$ cat src/rtl/uart_pkg.sv
`default_nettype none
// ============================================================================
// Module      : uart_pkg
// Description : Shared constants and FSM encoding for the UART echo datapath.
// Revision    : 1.0 - initial release
// ============================================================================
package uart_pkg;

    // Character width carried between uart_rx and uart_tx
    localparam int UART_DATA_W   = 8;

    // Baud-tick divisor: 50 MHz / (16 * 19200) ~= 163
    localparam int UART_BAUD_DIV = 163;

    // Transmit-buffer drain FSM encoding
    typedef logic [0:0] tx_state_t;
    localparam tx_state_t c_st_idle = 1'b0;
    localparam tx_state_t c_st_busy = 1'b1;

endpackage
`default_nettype wire

$ cat src/rtl/sync_fifo.sv
`default_nettype none
// ============================================================================
// Module      : sync_fifo
// Description : Single-clock FIFO with occupancy counter. dout always shows
//               the entry at the read pointer (first-word fall-through).
// Revision    : 1.0 - initial release
// ============================================================================
module sync_fifo #(
    parameter int DATA_W = 8,
    parameter int DEPTH  = 16,
    parameter int ADDR_W = $clog2(DEPTH)
) (
    input  logic              clk,
    input  logic              reset,
    input  logic              push,
    input  logic              pop,
    input  logic [DATA_W-1:0] din,
    output logic [DATA_W-1:0] dout,
    output logic              full,
    output logic              empty,
    output logic [ADDR_W:0]   count
);

    localparam logic [ADDR_W:0] c_depth = (ADDR_W+1)'(DEPTH);
    localparam logic [ADDR_W:0] c_one   = (ADDR_W+1)'(1);

    logic [DATA_W-1:0] r_mem [DEPTH];
    logic [ADDR_W-1:0] r_wr_ptr;
    logic [ADDR_W-1:0] r_rd_ptr;
    logic [ADDR_W:0]   r_count;
    logic              w_push_ok;
    logic              w_pop_ok;

    // A push into a full FIFO still fits when a pop frees a slot this cycle
    assign w_push_ok = push && (!full || w_pop_ok);
    assign w_pop_ok  = pop && !empty;

    assign full  = (r_count == c_depth);
    assign empty = (r_count == '0);
    assign count = r_count;
    assign dout  = r_mem[r_rd_ptr];

    // Storage write; contents are deliberately left unreset
    always_ff @(posedge clk) begin
        if (w_push_ok) begin
            r_mem[r_wr_ptr] <= din;
        end
    end

    // Pointers wrap naturally at DEPTH; count tracks net push/pop
    always_ff @(posedge clk or posedge reset) begin
        if (reset) begin
            r_wr_ptr <= '0;
            r_rd_ptr <= '0;
            r_count  <= '0;
        end else begin
            if (w_push_ok) begin
                r_wr_ptr <= r_wr_ptr + 1'b1;
            end
            if (w_pop_ok) begin
                r_rd_ptr <= r_rd_ptr + 1'b1;
            end
            case ({w_push_ok, w_pop_ok})
                2'b10:   r_count <= r_count + c_one;
                2'b01:   r_count <= r_count - c_one;
                default: r_count <= r_count;
            endcase
        end
    end

endmodule
`default_nettype wire

$ cat src/rtl/uart_tx_buffer.sv
`default_nettype none
// ============================================================================
// Module      : uart_tx_buffer
// Description : Queues received characters and feeds them to uart_tx one at
//               a time: one-cycle tx_start per byte, then wait for
//               tx_done_tick. Dropped pushes latch a sticky overflow flag.
// Revision    : 1.0 - initial release
// ============================================================================
module uart_tx_buffer
    import uart_pkg::*;
#(
    parameter int DATA_W = UART_DATA_W,
    parameter int DEPTH  = 16,
    parameter int ADDR_W = $clog2(DEPTH)
) (
    input  logic              clk,
    input  logic              reset,
    input  logic              rx_done_tick,
    input  logic [DATA_W-1:0] rx_data,
    input  logic              tx_done_tick,
    input  logic              clr_overflow,
    output logic              tx_start,
    output logic [DATA_W-1:0] tx_data,
    output logic [ADDR_W:0]   count,
    output logic              full,
    output logic              empty,
    output logic              overflow
);

    tx_state_t         r_state;
    logic              r_tx_start;
    logic [DATA_W-1:0] r_tx_data;
    logic              r_overflow;
    logic              w_pop;
    logic              w_drop;
    logic [DATA_W-1:0] w_fifo_dout;
    logic              w_full;
    logic              w_empty;
    logic [ADDR_W:0]   w_count;

    // The only pop is the IDLE->BUSY hand-off of the head byte
    assign w_pop  = (r_state == c_st_idle) && !w_empty;
    assign w_drop = rx_done_tick && w_full && !w_pop;

    sync_fifo #(
        .DATA_W (DATA_W),
        .DEPTH  (DEPTH),
        .ADDR_W (ADDR_W)
    ) u_fifo (
        .clk   (clk),
        .reset (reset),
        .push  (rx_done_tick),
        .pop   (w_pop),
        .din   (rx_data),
        .dout  (w_fifo_dout),
        .full  (w_full),
        .empty (w_empty),
        .count (w_count)
    );

    // Drain FSM: latch head byte and pulse tx_start, then hold until done
    always_ff @(posedge clk or posedge reset) begin
        if (reset) begin
            r_state    <= c_st_idle;
            r_tx_start <= 1'b0;
            r_tx_data  <= '0;
        end else begin
            case (r_state)
                c_st_idle: begin
                    if (!w_empty) begin
                        r_tx_data  <= w_fifo_dout;
                        r_tx_start <= 1'b1;
                        r_state    <= c_st_busy;
                    end else begin
                        r_tx_start <= 1'b0;
                    end
                end
                default: begin
                    r_tx_start <= 1'b0;
                    if (tx_done_tick) begin
                        r_state <= c_st_idle;
                    end
                end
            endcase
        end
    end

    // Sticky overflow; a drop in the same cycle as a clear keeps it set
    always_ff @(posedge clk or posedge reset) begin
        if (reset) begin
            r_overflow <= 1'b0;
        end else if (w_drop) begin
            r_overflow <= 1'b1;
        end else if (clr_overflow) begin
            r_overflow <= 1'b0;
        end
    end

    assign tx_start = r_tx_start;
    assign tx_data  = r_tx_data;
    assign overflow = r_overflow;
    assign count    = w_count;
    assign full     = w_full;
    assign empty    = w_empty;

endmodule
`default_nettype wire

$ cat config.mk
export PLATFORM = asap7
export DESIGN_NAME = uart_tx_buffer
export DESIGN_NICKNAME = d
export VERILOG_FILES = /design/src/rtl/uart_pkg.sv /design/src/rtl/sync_fifo.sv /design/src/rtl/uart_tx_buffer.sv
export SDC_FILE = /design/constraint.sdc
export NUM_CORES = 1
export LEC_CHECK = 0
export ABC_AREA = 1
export BUFFER_PORTS_ARGS = -buffer_cell BUFx2_ASAP7_75t_R
export CAP_MARGIN = 10
export CORE_ASPECT_RATIO = 1.25
export CORE_MARGIN = 2
export CORE_UTILIZATION = 58
export CORNER = TC
export CTS_BUF_LIST = BUFx8_ASAP7_75t_R
export DETAILED_ROUTE_END_ITERATION = 16
export PLACE_DENSITY = 0.84
export REMOVE_ABC_BUFFERS = 1
export SYNTH_ARGS = -nofsm -noshare
export SYNTH_HDL_FRONTEND = slang
export SYNTH_HIERARCHICAL = 1
export SYNTH_MINIMUM_KEEP_SIZE = 0
export SYNTH_SLANG_ARGS = --single-unit
$ cat constraint.sdc
# times in ps, capacitances in fF
create_clock -name clk -period 447 [get_ports clk]
set_input_delay 0 -clock clk [delete_from_list [all_inputs] [get_ports clk]]
set_output_delay 0 -clock clk [all_outputs]
set_load 2 [all_outputs]
==> flow_metrics.py, run 1 <==
metrics = {
    "status": {
        "status": "complete, no violations",
    },
    "routing": {
        "drt-initial-drc-count": 122,
        "drc": 0,
        "num_vias": 6925,
        "drtAntennaViolNets": 0,
        "drtPass1Iterations": 4,
        "wl_per_cell_um": 2.09,
        "vias_per_cell": 7.13,
        "drt_wl_total_um": 2030,
    },
    "floorplanning": {
        "core_sq_um": 194,
        "start_util_pct": 59.9,
        "die_x_um": 16.7,
        "die_y_um": 19.8,
        "row_count": 57,
        "die-area_sq_um": 330,
        "pin_count": 30,
    },
    "worst_hold_path": {
        "hold_path_class": "in -> reg",
    },
    "global_route": {
        "grt_pass1_vias": 6764,
        "track_usage_pct": 7.67,
        "grt_pass1_wl_um": 3320,
        "grt_max_degree": 65,
        "overflow": 0,
    },
    "synth": {
        "yosysUniqueCellTypes": 32,
        "yosysWarningCount": 33,
        "postSynth.asyncResetShare_pct": 15.8,
        "ys_ff_latch": 152,
        "synth-main-ff-cell": "DFFHQNx1",
        "syn-cell-area_sq_um": 116,
        "seq_area_frac_synth_pct": 40.0,
        "post-synth-top-count-cell": "AOI21x1",
        "yosys-top-cells-count": "AOI21x1 (138), DFFHQNx1 (128), AO21x1 (126), NOR2x1 (115), BUFx2 (41)",
        "avgSynthCellArea_sq_um": 0.145,
        "synth_cells": 801,
        "synth.top_cells.by_area": "DFFHQNx1 (32%), AOI21x1 (14%), AO21x1 (9.5%)",
        "yosysTopAreaCellShare_pct": 32.2,
        "synth_largest_area_cell": "DFFHQNx1",
    },
    "power": {
        "powerDensity_nw_per_um2": 18400,
        "p_leak_nw": 92.1,
        "max-vdd-ir-drop_mv": 5.06,
    },
    "sta": {
        "hold_violations": 0,
        "post-route-period-util_pct": 96.1,
        "hold_ws_ps": 7.12,
        "period_needed_ps": 430,
        "rsz0062_at_grt": "false",
        "fmax_mhz": 2330,
        "finalSetupViolCount": 0,
        "fin_worst_skew_ps": 4.14,
        "slew_headroom_pct": 20.7,
        "worst_slew_pin_slew_ps": 254,
        "maxSlewViolCount": 0,
    },
    "final_layout": {
        "final_layout_size_suffix_gt1_share_pct": 22.8,
        "n_antenna_cell": 0,
        "n_fill_cell": 915,
        "fin_nets": 859,
        "layoutNonFillerInstCount": 971,
        "syn_to_final_growth_pct": 5.26,
    },
    "critical_path": {
        "end_kind": "flop",
        "r2r_end": "u_fifo/count[3]",
        "startpoint_type": "flop",
        "startpoint": "u_fifo/count[2]",
        "crit_end": "u_fifo/count[3]",
        "critPathArrivalTime_ps": 473,
        "worstPathCellList": "NAND2x2 > NOR2x1 > AND2x2 > NOR2x2 > INVx1 > AOI21x1 > NAND2x2 > INVx2 > FAx1 > INVx1 > FAx1 > BUFx3 > AOI21x1 > OAI21x1 > NAND2x1",
        "cp_slowest_cell": "DFFASRHQNx1",
        "crit_fanout": 5,
        "worstPathRequired_ps": 491,
        "critPathKind": "reg -> reg",
        "max_stage_delay_ps": 70,
        "reg2reg_setup_slack_ps": 17,
        "r2r-start": "u_fifo/count[2]",
        "rr_worst_depth": 15,
    },
    "clock_network": {
        "path_clk_slew_ps": 17,
        "clock_latency_ps": 64,
        "cts_tree": "done",
        "cts_root_buf": "BUFx8",
        "cts_buffer_depth": 2,
        "htree_levels": 4,
        "cts_made_buffers": 17,
        "clock-sinks": 152,
    },
    "place": {
        "dp.cells": 916,
        "place.port_buffers": 29,
        "dp_hpwl_um": 1450,
        "gp_congestion": 0.585,
    },
    "job": {
        "maxCapViolations": 0,
    },
}
==> kinds of logic after synthesis <==
kind of cell               after synthesis  synth area share, %
AOI/OAI and AO/OA                      308                 27.7
xor gates and xnor gates                 7                0.967
adders and majority gates                2                0.352
buffers and inverters                   98                 8.39
DFF                                    152                 40.0
other                                    2               0.0754
and+or+nand+nor                        232                 22.5
==> timing repair <==
item	CTS	global route
hold buffers	19	0
endpoints found under the setup margin	1	1
gates resized for setup	1	1
setup buffers	2	2
endpoints found under the hold margin	124	0
pin swaps	1	1
==> metrics by stage <==
stage / util [%] / total power, mW / setup TNS, ps / setup WS, ps / instance area [sq um]
2_1_floorplan: - / 1.75 / -16895 / -176 / 109
3_3_place_gp: 59.7 / 1.91 / 0 / 4.75 / 116
3_5_place_dp: 59.7 / 1.93 / -19.5 / -17.9 / 116
4_1_cts: 63.0 / 2.25 / 0 / 7.91 / 122
5_1_grt: 63.1 / 2.32 / 0 / 0.790 / 122
6_report: 63.1 / 2.25 / 0 / 17.2 / 122
==> how the worst min path moves through the flow <==
stage / start / cells after the start / endpoint
2_1_floorplan: reset / 1 / overflow
3_3_place_gp: reset / 2 / tx_start
3_5_place_dp: reset / 2 / tx_start
4_1_cts: rx_data[5] / 3 / u_fifo/r_mem[12][5]
5_1_grt: rx_data[5] / 3 / u_fifo/r_mem[12][5]
6_report: rx_data[5] / 3 / u_fifo/r_mem[12][5]
==> critical path, delay by kind of cell (launching register included) <==
| kind | cells | cell delay (ps) |
|---|---|---|
| AO/OA/AOI/OAI | 3 | 52 |
| adder cells (fa/ha/maj) | 2 | 55 |
| buffers and inverters | 4 | 92 |
| flip-flops | 1 | 70 |
| AND/OR/NAND/NOR | 6 | 139 |
==> cells in the final DEF, fill, tap and decap left out, types with 14 or more instances in the layout <==
cell         count
NAND3x1         14
BUFx8           19
OA21x2          16
AOI21x1        138
NOR2x1         115
NOR2x2          29
BUFx3           17
INVx1           29
DFFHQNx1       128
NAND2x1         25
AND2x2          20
DFFASRHQNx1     24
TIEHIx1         24
OAI21x1         22
BUFx2           48
AO21x1         126
==> power by group <==
| group | internal (mW) | switching (mW) |
|---|---|---|
| combinational | 0.454 | 0.580 |
| clock | 0.158 | 0.159 |
| sequential | 0.751 | 0.147 |
==> sequential cells by signal (all words and copies together), names as in the netlist <==
register	count
u_fifo/r_wr_ptr	4
tx_start	1
r_state	1
u_fifo/r_rd_ptr	4
u_fifo/count	5
tx_data	8
u_fifo/r_mem	128
overflow	1
==> layout make-up <==
| class | count | area (sq um) | area share [%] |
|---|---|---|---|
| timing repair buffer | 66 | 5.13 | 4.20 |
| sequential | 152 | 46.4 | 38.0 |
| tie | 24 | 1.05 | 0.859 |
| multi-input combinational | 549 | 59.9 | 49.0 |
| clock buffer | 19 | 3.32 | 2.72 |
| inverter | 34 | 1.68 | 1.37 |
| tap | 114 | 3.32 | 2.72 |
| clock inverter | 13 | 1.37 | 1.12 |
==> metal layers <==
layer / track usage [%] / wire length [um] / up-vias
M7: 0 / 0 / -
M6: 0 / 0 / 0
M5: 1.79 / 37 / 0
M4: 1.46 / 139 / 32
M3: 17.7 / 1130 / 315
M2: 15.8 / 727 / 3869
M1: - / - / 2709
Power figures use the tool's default switching activity.
==> run 2, diff against run 1 <==
--- a/config.mk
+++ b/config.mk
@@ -9,7 +9,6 @@
 export BUFFER_PORTS_ARGS = -buffer_cell BUFx2_ASAP7_75t_R
 export CAP_MARGIN = 10
 export CORE_ASPECT_RATIO = 1.25
-export CORE_MARGIN = 2
 export CORE_UTILIZATION = 58
 export CORNER = TC
 export CTS_BUF_LIST = BUFx8_ASAP7_75t_R
==> run 2 against run 1 <==
Effect of this change:
- register-to-register slack about the same
- design area shrank 0.15%
- sequential share of layout area up 0.059 points
- critical path depth did not move
- combinational power about the same
- flip-flop and latch count unchanged
==> flow_metrics.py, run 2 (same netlist as run 1, synthesis figures left out) <==
metrics = {
    "routing": {
        "dr_wl_m4_um": 135,
        "wl_m3_um": 1090,
        "drt-initial-drc-count": 140,
        "drt_wl_total_um": 1940,
        "drc": 0,
        "wirelength_m2_um": 685,
        "drtAntennaViolNets": 0,
        "wl_per_cell_um": 2.00,
        "vias_per_cell": 7.00,
        "num_vias": 6814,
        "drtPass1Iterations": 3,
    },
    "sta": {
        "maxSlewViolCount": 0,
        "period_needed_ps": 431,
        "hold_violations": 0,
        "layout_setup_ws_ps": 16.1,
        "fin_tns_setup_ps": 0,
        "post-route-period-util_pct": 96.4,
        "fin_worst_skew_ps": 4.60,
        "rsz0062_at_grt": "false",
        "slew_headroom_pct": 39.3,
        "finalSetupViolCount": 0,
        "worst_slew_pin_slew_ps": 194,
        "fmax_mhz": 2320,
    },
    "power": {
        "net-switching-power_mw": 0.861,
        "clkPwrFrac_pct": 14.0,
        "swShare_pct": 38.7,
        "max-vdd-ir-drop_mv": 4.64,
        "pwr-share-comb_pct": 45.6,
        "p_leak_nw": 92.0,
        "internal_power_mw": 1.36,
        "pwr-share-seq_pct": 40.4,
        "powerDensity_nw_per_um2": 18200,
    },
    "critical_path": {
        "critPathArrivalTime_ps": 478,
        "max_stage_delay_ps": 70,
        "r2r_end": "u_fifo/count[3]",
        "reg2reg_setup_slack_ps": 16,
        "cp_slowest_cell": "DFFASRHQNx1",
        "end_kind": "flop",
        "worstPathRequired_ps": 494,
        "critPathKind": "reg -> reg",
        "worst_path_most_repeated_cell": "INVx1",
        "crit_fanout": 5,
        "rr_worst_depth": 15,
        "startpoint_type": "flop",
        "r2r-start": "u_fifo/count[3]",
        "worstPathCellList": "NAND2x2 > NOR2x1 > AND2x2 > NOR2x2 > INVx1 > AOI21x1 > NAND2x2 > INVx2 > FAx1 > INVx1 > FAx1 > NAND2x1 > INVx1 > OAI21x1 > NAND2x1",
    },
    "floorplanning": {
        "core_sq_um": 197,
        "row_count": 58,
        "die_x_um": 14.7,
        "start_util_pct": 58.9,
        "pin_count": 30,
        "die-area_sq_um": 261,
        "die_y_um": 17.8,
    },
    "global_route": {
        "grt_max_degree": 65,
        "track_usage_pct": 9.59,
        "grt_pass1_wl_um": 3200,
        "overflow": 0,
        "grt_pass1_vias": 6516,
    },
    "clock_network": {
        "htree_levels": 4,
        "cts_root_buf": "BUFx8",
        "clock_latency_ps": 64,
        "cts_buffer_depth": 2,
        "path_clk_slew_ps": 17,
        "cts_made_buffers": 17,
        "clock-sinks": 152,
        "cts_tree": "done",
    },
    "worst_hold_path": {
        "hold_path_class": "in -> reg",
        "worstHoldPathCells": 3,
        "hold_end": "u_fifo/r_mem[15][6]",
        "hold_start": "rx_data[6]",
    },
    "final_layout": {
        "syn_to_final_growth_pct": 5.10,
        "multi_input_area_sq_um": 59.9,
        "layoutNonFillerInstCount": 973,
        "n_fill_cell": 997,
        "fin_nets": 859,
        "final_common_cell": "AOI21x1",
        "final_cell_area_sq_um": 122,
        "final_layout_size_suffix_gt1_share_pct": 22.4,
        "n_antenna_cell": 0,
        "top_register": "u_fifo/r_mem",
        "utilization_pct": 61.9,
        "regArea_sq_um": 46.4,
        "final_cell_mix": "AOI21x1 (138), DFFHQNx1 (128), AO21x1 (126), NOR2x1 (115), BUFx2 (48)",
        "largest_register_ff_count": 128,
    },
    "place": {
        "place.port_buffers": 29,
        "post_dp_cell_area_sq_um": 116,
        "preCtsSetupSlack_ps": -14.9,
        "dp_hpwl_um": 1340,
        "gp_congestion": 0.569,
        "dp.cells": 920,
    },
    "job": {
        "maxCapViolations": 0,
    },
    "status": {
        "status": "complete, no violations",
    },
}
[run 2: worst max-delay path: cells and delay by family (launching register included)]
kind,cells,cell delay [ps]
AND/OR/NAND/NOR,7,156
buffers and inverters,4,82
flip-flops,1,70
adder cells (fa/ha/maj),2,73
AO/OA/AOI/OAI,2,31
[run 2: cell type report]
| class | instances | share of cell area [%] |
|---|---|---|
| timing repair buffer | 66 | 4.26 |
| clock buffer | 21 | 3.01 |
| multi-input combinational | 549 | 49.1 |
| inverter | 34 | 1.37 |
| sequential | 152 | 38.1 |
| tie | 24 | 0.861 |
| clock inverter | 11 | 0.586 |
| tap | 116 | 2.77 |
[run 2: worst max-delay path by stage]
| stage | start | to | slack, ps | cells past startpoint |
|---|---|---|---|---|
| 2_1_floorplan | u_fifo/r_rd_ptr[0] | tx_data[1] | -176 | 8 |
| 3_3_place_gp | u_fifo/count[3] | u_fifo/count[3] | 1 | 15 |
| 3_5_place_dp | u_fifo/count[3] | u_fifo/count[3] | -15 | 15 |
| 4_1_cts | u_fifo/count[0] | u_fifo/count[3] | 8 | 15 |
| 5_1_grt | u_fifo/count[1] | u_fifo/count[3] | 0.7 | 15 |
| 6_report | u_fifo/count[3] | u_fifo/count[3] | 16 | 15 |
[run 2: metrics by stage]
stage | power [mW] | hold WS (ps)
final | 2.23 | 5.81
after global routing | 2.30 | 2.88
after CTS | 2.23 | 4.29
after detailed placement | 1.92 | 24.4
after global placement | 1.90 | 24.1
after floorplan | 1.75 | 1.60
[run 2: timing repair]
action                     in CTS  in global routing
gates resized for setup         1                  1
hold endpoints to repair      124                  0
setup buffers                   1                  1
setup endpoints to repair       1                  2
hold buffers                   19                  0
pin swaps                       1                  1
[run 2: layer usage]
metal | up-vias | track usage [%] | share of wire (%)
M7 | - | 0 | 0
M6 | 0 | 0 | 0
M5 | 0 | 2.05 | 1.5
M4 | 33 | 2.35 | 6.9
M3 | 274 | 21.6 | 56
M2 | 3796 | 20.2 | 35
M1 | 2711 | - | -
[run 2: power by group through the flow]
stage	Combinational [mW]	Clock [mW]	Sequential, mW
final	1.02	0.312	0.898
after global routing	1.07	0.325	0.910
after CTS	1.01	0.313	0.899
after detailed placement	1.01	0	0.915
after global placement	0.993	0	0.911
after floorplan	0.813	0	0.942
==> run 3, diff against run 2 <==
--- a/config.mk
+++ b/config.mk
@@ -13,10 +13,9 @@
 export CORNER = TC
 export CTS_BUF_LIST = BUFx8_ASAP7_75t_R
 export DETAILED_ROUTE_END_ITERATION = 16
+export MAX_ROUTING_LAYER = M5
 export PLACE_DENSITY = 0.84
 export REMOVE_ABC_BUFFERS = 1
 export SYNTH_ARGS = -nofsm -noshare
 export SYNTH_HDL_FRONTEND = slang
-export SYNTH_HIERARCHICAL = 1
-export SYNTH_MINIMUM_KEEP_SIZE = 0
 export SYNTH_SLANG_ARGS = --single-unit
==> run 3 against run 2 <==
Effect of this change:
- clock skew decreased by 0.32 ps
- highest routed layer unchanged
- count of clock-buffer cells in the layout up 2
- via count grew 15%
- clock power rose by 4%
- largest power group unchanged
- global-route usage grew 4.3 points
- die area grew 5.6%
- power rose by 15%
- first-iteration DRC count shrank 7.9%
- register-to-register slack better by 45 ps
- critical path depth is 3 lower
- synthesized cell count rose by 17%
- wire length is 19% higher
==> flow_metrics.py, run 3 <==
metrics = {
    "final_layout": {
        "n_antenna_cell": 0,
        "fin_nets": 1013,
        "final_cell_mix": "INVx1 (132), DFFHQNx1 (128), AOI21x1 (105), NOR2x1 (102), AO21x1 (101)",
        "final_common_cell": "INVx1",
        "largest_register_ff_count": 128,
        "syn_to_final_growth_pct": 7.24,
        "top_register": "u_fifo.r_mem",
        "final_layout_size_suffix_gt1_share_pct": 14.4,
        "n_fill_cell": 1067,
    },
    "sta": {
        "rsz0062_at_grt": "false",
        "fin_tns_setup_ps": 0,
        "finalSetupViolCount": 0,
        "hold_ws_ps": 3.56,
        "fin_worst_skew_ps": 4.28,
        "post-route-period-util_pct": 86.4,
        "worst_slew_pin_slew_ps": 227,
        "slew_headroom_pct": 29.0,
        "maxSlewViolCount": 0,
        "period_needed_ps": 386,
        "fmax_mhz": 2590,
        "hold_violations": 0,
    },
    "critical_path": {
        "crit_fanout": 3,
        "end_kind": "flop",
        "cp_slowest_cell": "DFFASRHQNx1",
        "r2r-start": "u_fifo.count[3]",
        "rr_worst_depth": 12,
        "max_stage_delay_ps": 76,
        "worstPathRequired_ps": 494,
        "critPathArrivalTime_ps": 434,
        "worst-path-stages": 12,
        "critPathKind": "reg -> reg",
        "startpoint_type": "flop",
        "r2r_end": "u_fifo.count[3]",
        "path_delay_family": "simple AND/OR/NAND/NOR gates",
        "worstPathCellList": "NAND2x2 > NOR2x1 > AOI21x1 > NAND2x1 > INVx1 > FAx1 > INVx1 > FAx1 > XOR2x2 > AND3x1 > NOR2x1 > NAND2x1",
        "reg2reg_setup_slack_ps": 61,
        "worst-path-buf-inv": 2,
    },
    "synth": {
        "seq_area_frac_synth_pct": 37.6,
        "postSynth.asyncResetShare_pct": 15.8,
        "synth-main-ff-cell": "DFFHQNx1",
        "yosysUniqueCellTypes": 30,
        "syn-cell-area_sq_um": 123,
        "yosysTopAreaCellShare_pct": 30.2,
        "post-synth-top-count-cell": "INVx1",
        "synth_cells": 941,
        "synth.top_cells.by_area": "DFFHQNx1 (30%), AOI21x1 (9.9%), OAI21x1 (8.0%)",
        "yosysWarningCount": 1,
        "avgSynthCellArea_sq_um": 0.131,
        "ys_ff_latch": 152,
        "yosys-top-cells-count": "INVx1 (131), DFFHQNx1 (128), AOI21x1 (105), NOR2x1 (102), AO21x1 (101)",
        "synth_largest_area_cell": "DFFHQNx1",
    },
    "global_route": {
        "grtUsagem4_pct": 2.44,
        "track_usage_pct": 13.9,
        "grt_max_degree": 59,
        "grt_use_m3_pct": 23.7,
        "grt_busiest_layer": "M3",
        "grt_pass1_wl_um": 3710,
        "grt_pass1_vias": 7331,
        "globalRoutem2Util_pct": 22.7,
        "overflow": 0,
    },
    "place": {
        "dp_hpwl_um": 1520,
        "gp_congestion": 0.575,
        "place.port_buffers": 29,
    },
    "routing": {
        "drtAntennaViolNets": 0,
        "drtPass1Iterations": 4,
        "drt_wl_total_um": 2310,
        "drc": 0,
        "num_vias": 7847,
        "wl_per_cell_um": 2.04,
        "vias_per_cell": 6.94,
        "drt-initial-drc-count": 129,
    },
    "clock_network": {
        "cts_root_buf": "BUFx8",
        "htree_levels": 4,
        "path_clk_slew_ps": 17,
        "cts_hold_buf": 29,
        "cts_buffer_depth": 2,
        "clock_latency_ps": 64,
        "cts_made_buffers": 17,
        "clock-sinks": 152,
        "post_cts_resized": 0,
        "cts_tree": "done",
        "postCtsSetupRepairBufs": 0,
    },
    "worst_hold_path": {
        "worstHoldPathCells": 5,
        "hold_end": "u_fifo.r_mem[11][6]",
        "hold_start": "rx_data[6]",
        "hold_path_class": "in -> reg",
    },
    "power": {
        "net-switching-power_mw": 1.11,
        "internal_power_mw": 1.46,
        "max-vdd-ir-drop_mv": 5.39,
        "powerDensity_nw_per_um2": 19400,
        "clkPwrFrac_pct": 12.7,
        "pwr-share-seq_pct": 35.1,
        "p_total_mw": 2.56,
        "p_leak_nw": 89.9,
        "pwr-share-comb_pct": 52.2,
        "swShare_pct": 43.2,
    },
    "status": {
        "status": "complete, no violations",
    },
    "floorplanning": {
        "die_x_um": 15.0,
        "die-area_sq_um": 275,
        "start_util_pct": 58.5,
        "core_sq_um": 211,
        "die_y_um": 18.3,
        "pin_count": 30,
        "row_count": 60,
    },
    "job": {
        "maxCapViolations": 0,
    },
}
[run 3: changes by cell type after synthesis, moves of 12 or more]
cell / change
INVx1: +100
OAI21x1: +63
NOR3x1: +57
NAND2x1: +55
AOI21x1: -33
NOR2x2: -27
AO21x1: -25
AND2x2: -15
NOR2x1: -13
NAND3x1: -12
[run 3: through the flow]
stage / std cells / util (%) / area [sq um] / setup WS, ps
floorplan: 900 / - / 118 / -256
global placement: 1070 / 59.6 / 126 / 68.3
detailed placement: 1070 / 59.6 / 126 / 61.2
CTS: 1131 / 62.8 / 132 / 62.7
global route: 1131 / 62.8 / 132 / 45.4
finish: 1131 / 62.8 / 132 / 60.6
[run 3: cells by family (layout without fill, tap and decap cells)]
group	count (synthesis)	count (layout)	synth area share, %
AND/OR/NAND/NOR	271	271	23.7
adder cells (fa/ha/maj)	2	2	0.331
AO/OA/AOI/OAI	305	305	26.9
XOR/XNOR	10	10	1.30
flip-flops	152	152	37.6
other	1	24	0.0354
buffers and inverters	200	247	10.0
[run 3: power by group through the flow]
stage          sequential (mW)  combinational [mW]  clock [mW]
2_1_floorplan            0.941                1.10           0
3_3_place_gp             0.911                1.31           0
3_5_place_dp             0.914                1.33           0
5_1_grt                  0.910                1.40       0.339
6_report                 0.899                1.34       0.324
4_1_cts                  0.900                1.34       0.325
[run 3: final cells by class]
class | instances | area [sq um] | share of cell area (%)
repair buffers | 79 | 6.18 | 4.67
tie cells | 24 | 1.05 | 0.793
clock buffers | 23 | 4.02 | 3.04
inverters | 136 | 6.04 | 4.56
clock inverters | 9 | 0.569 | 0.430
well taps | 120 | 3.50 | 2.64
flip-flops and latches | 152 | 46.4 | 35.1
multi-input cells | 588 | 64.6 | 48.8
[run 3: worst register-to-register path, stage by stage, from the launching register on]
cell and delay [ps]:
DFFASRHQNx1 76, NAND2x2 30, NOR2x1 26, AOI21x1 20
NAND2x1 16, INVx1 28, FAx1 26, INVx1 26
FAx1 26, XOR2x2 43, AND3x1 27, NOR2x1 13
NAND2x1 11
[run 3: how the worst max path moves through the flow]
stage,startpoint,to,slack (ps)
global placement,u_fifo.count[3],u_fifo.count[3],68
CTS,u_fifo.count[0],u_fifo.count[3],63
global route,u_fifo.count[3],u_fifo.count[3],45
floorplan,u_fifo.r_rd_ptr[0],tx_data[0],-256
finish,u_fifo.count[3],u_fifo.count[3],61
detailed placement,u_fifo.count[3],u_fifo.count[3],61
[run 3: layer usage]
metal	wire length, um	up-vias
M1	-	3116
M2	815	4320
M3	1270	367
M4	179	44
M5	43	0
M6	0	0
M7	0	-
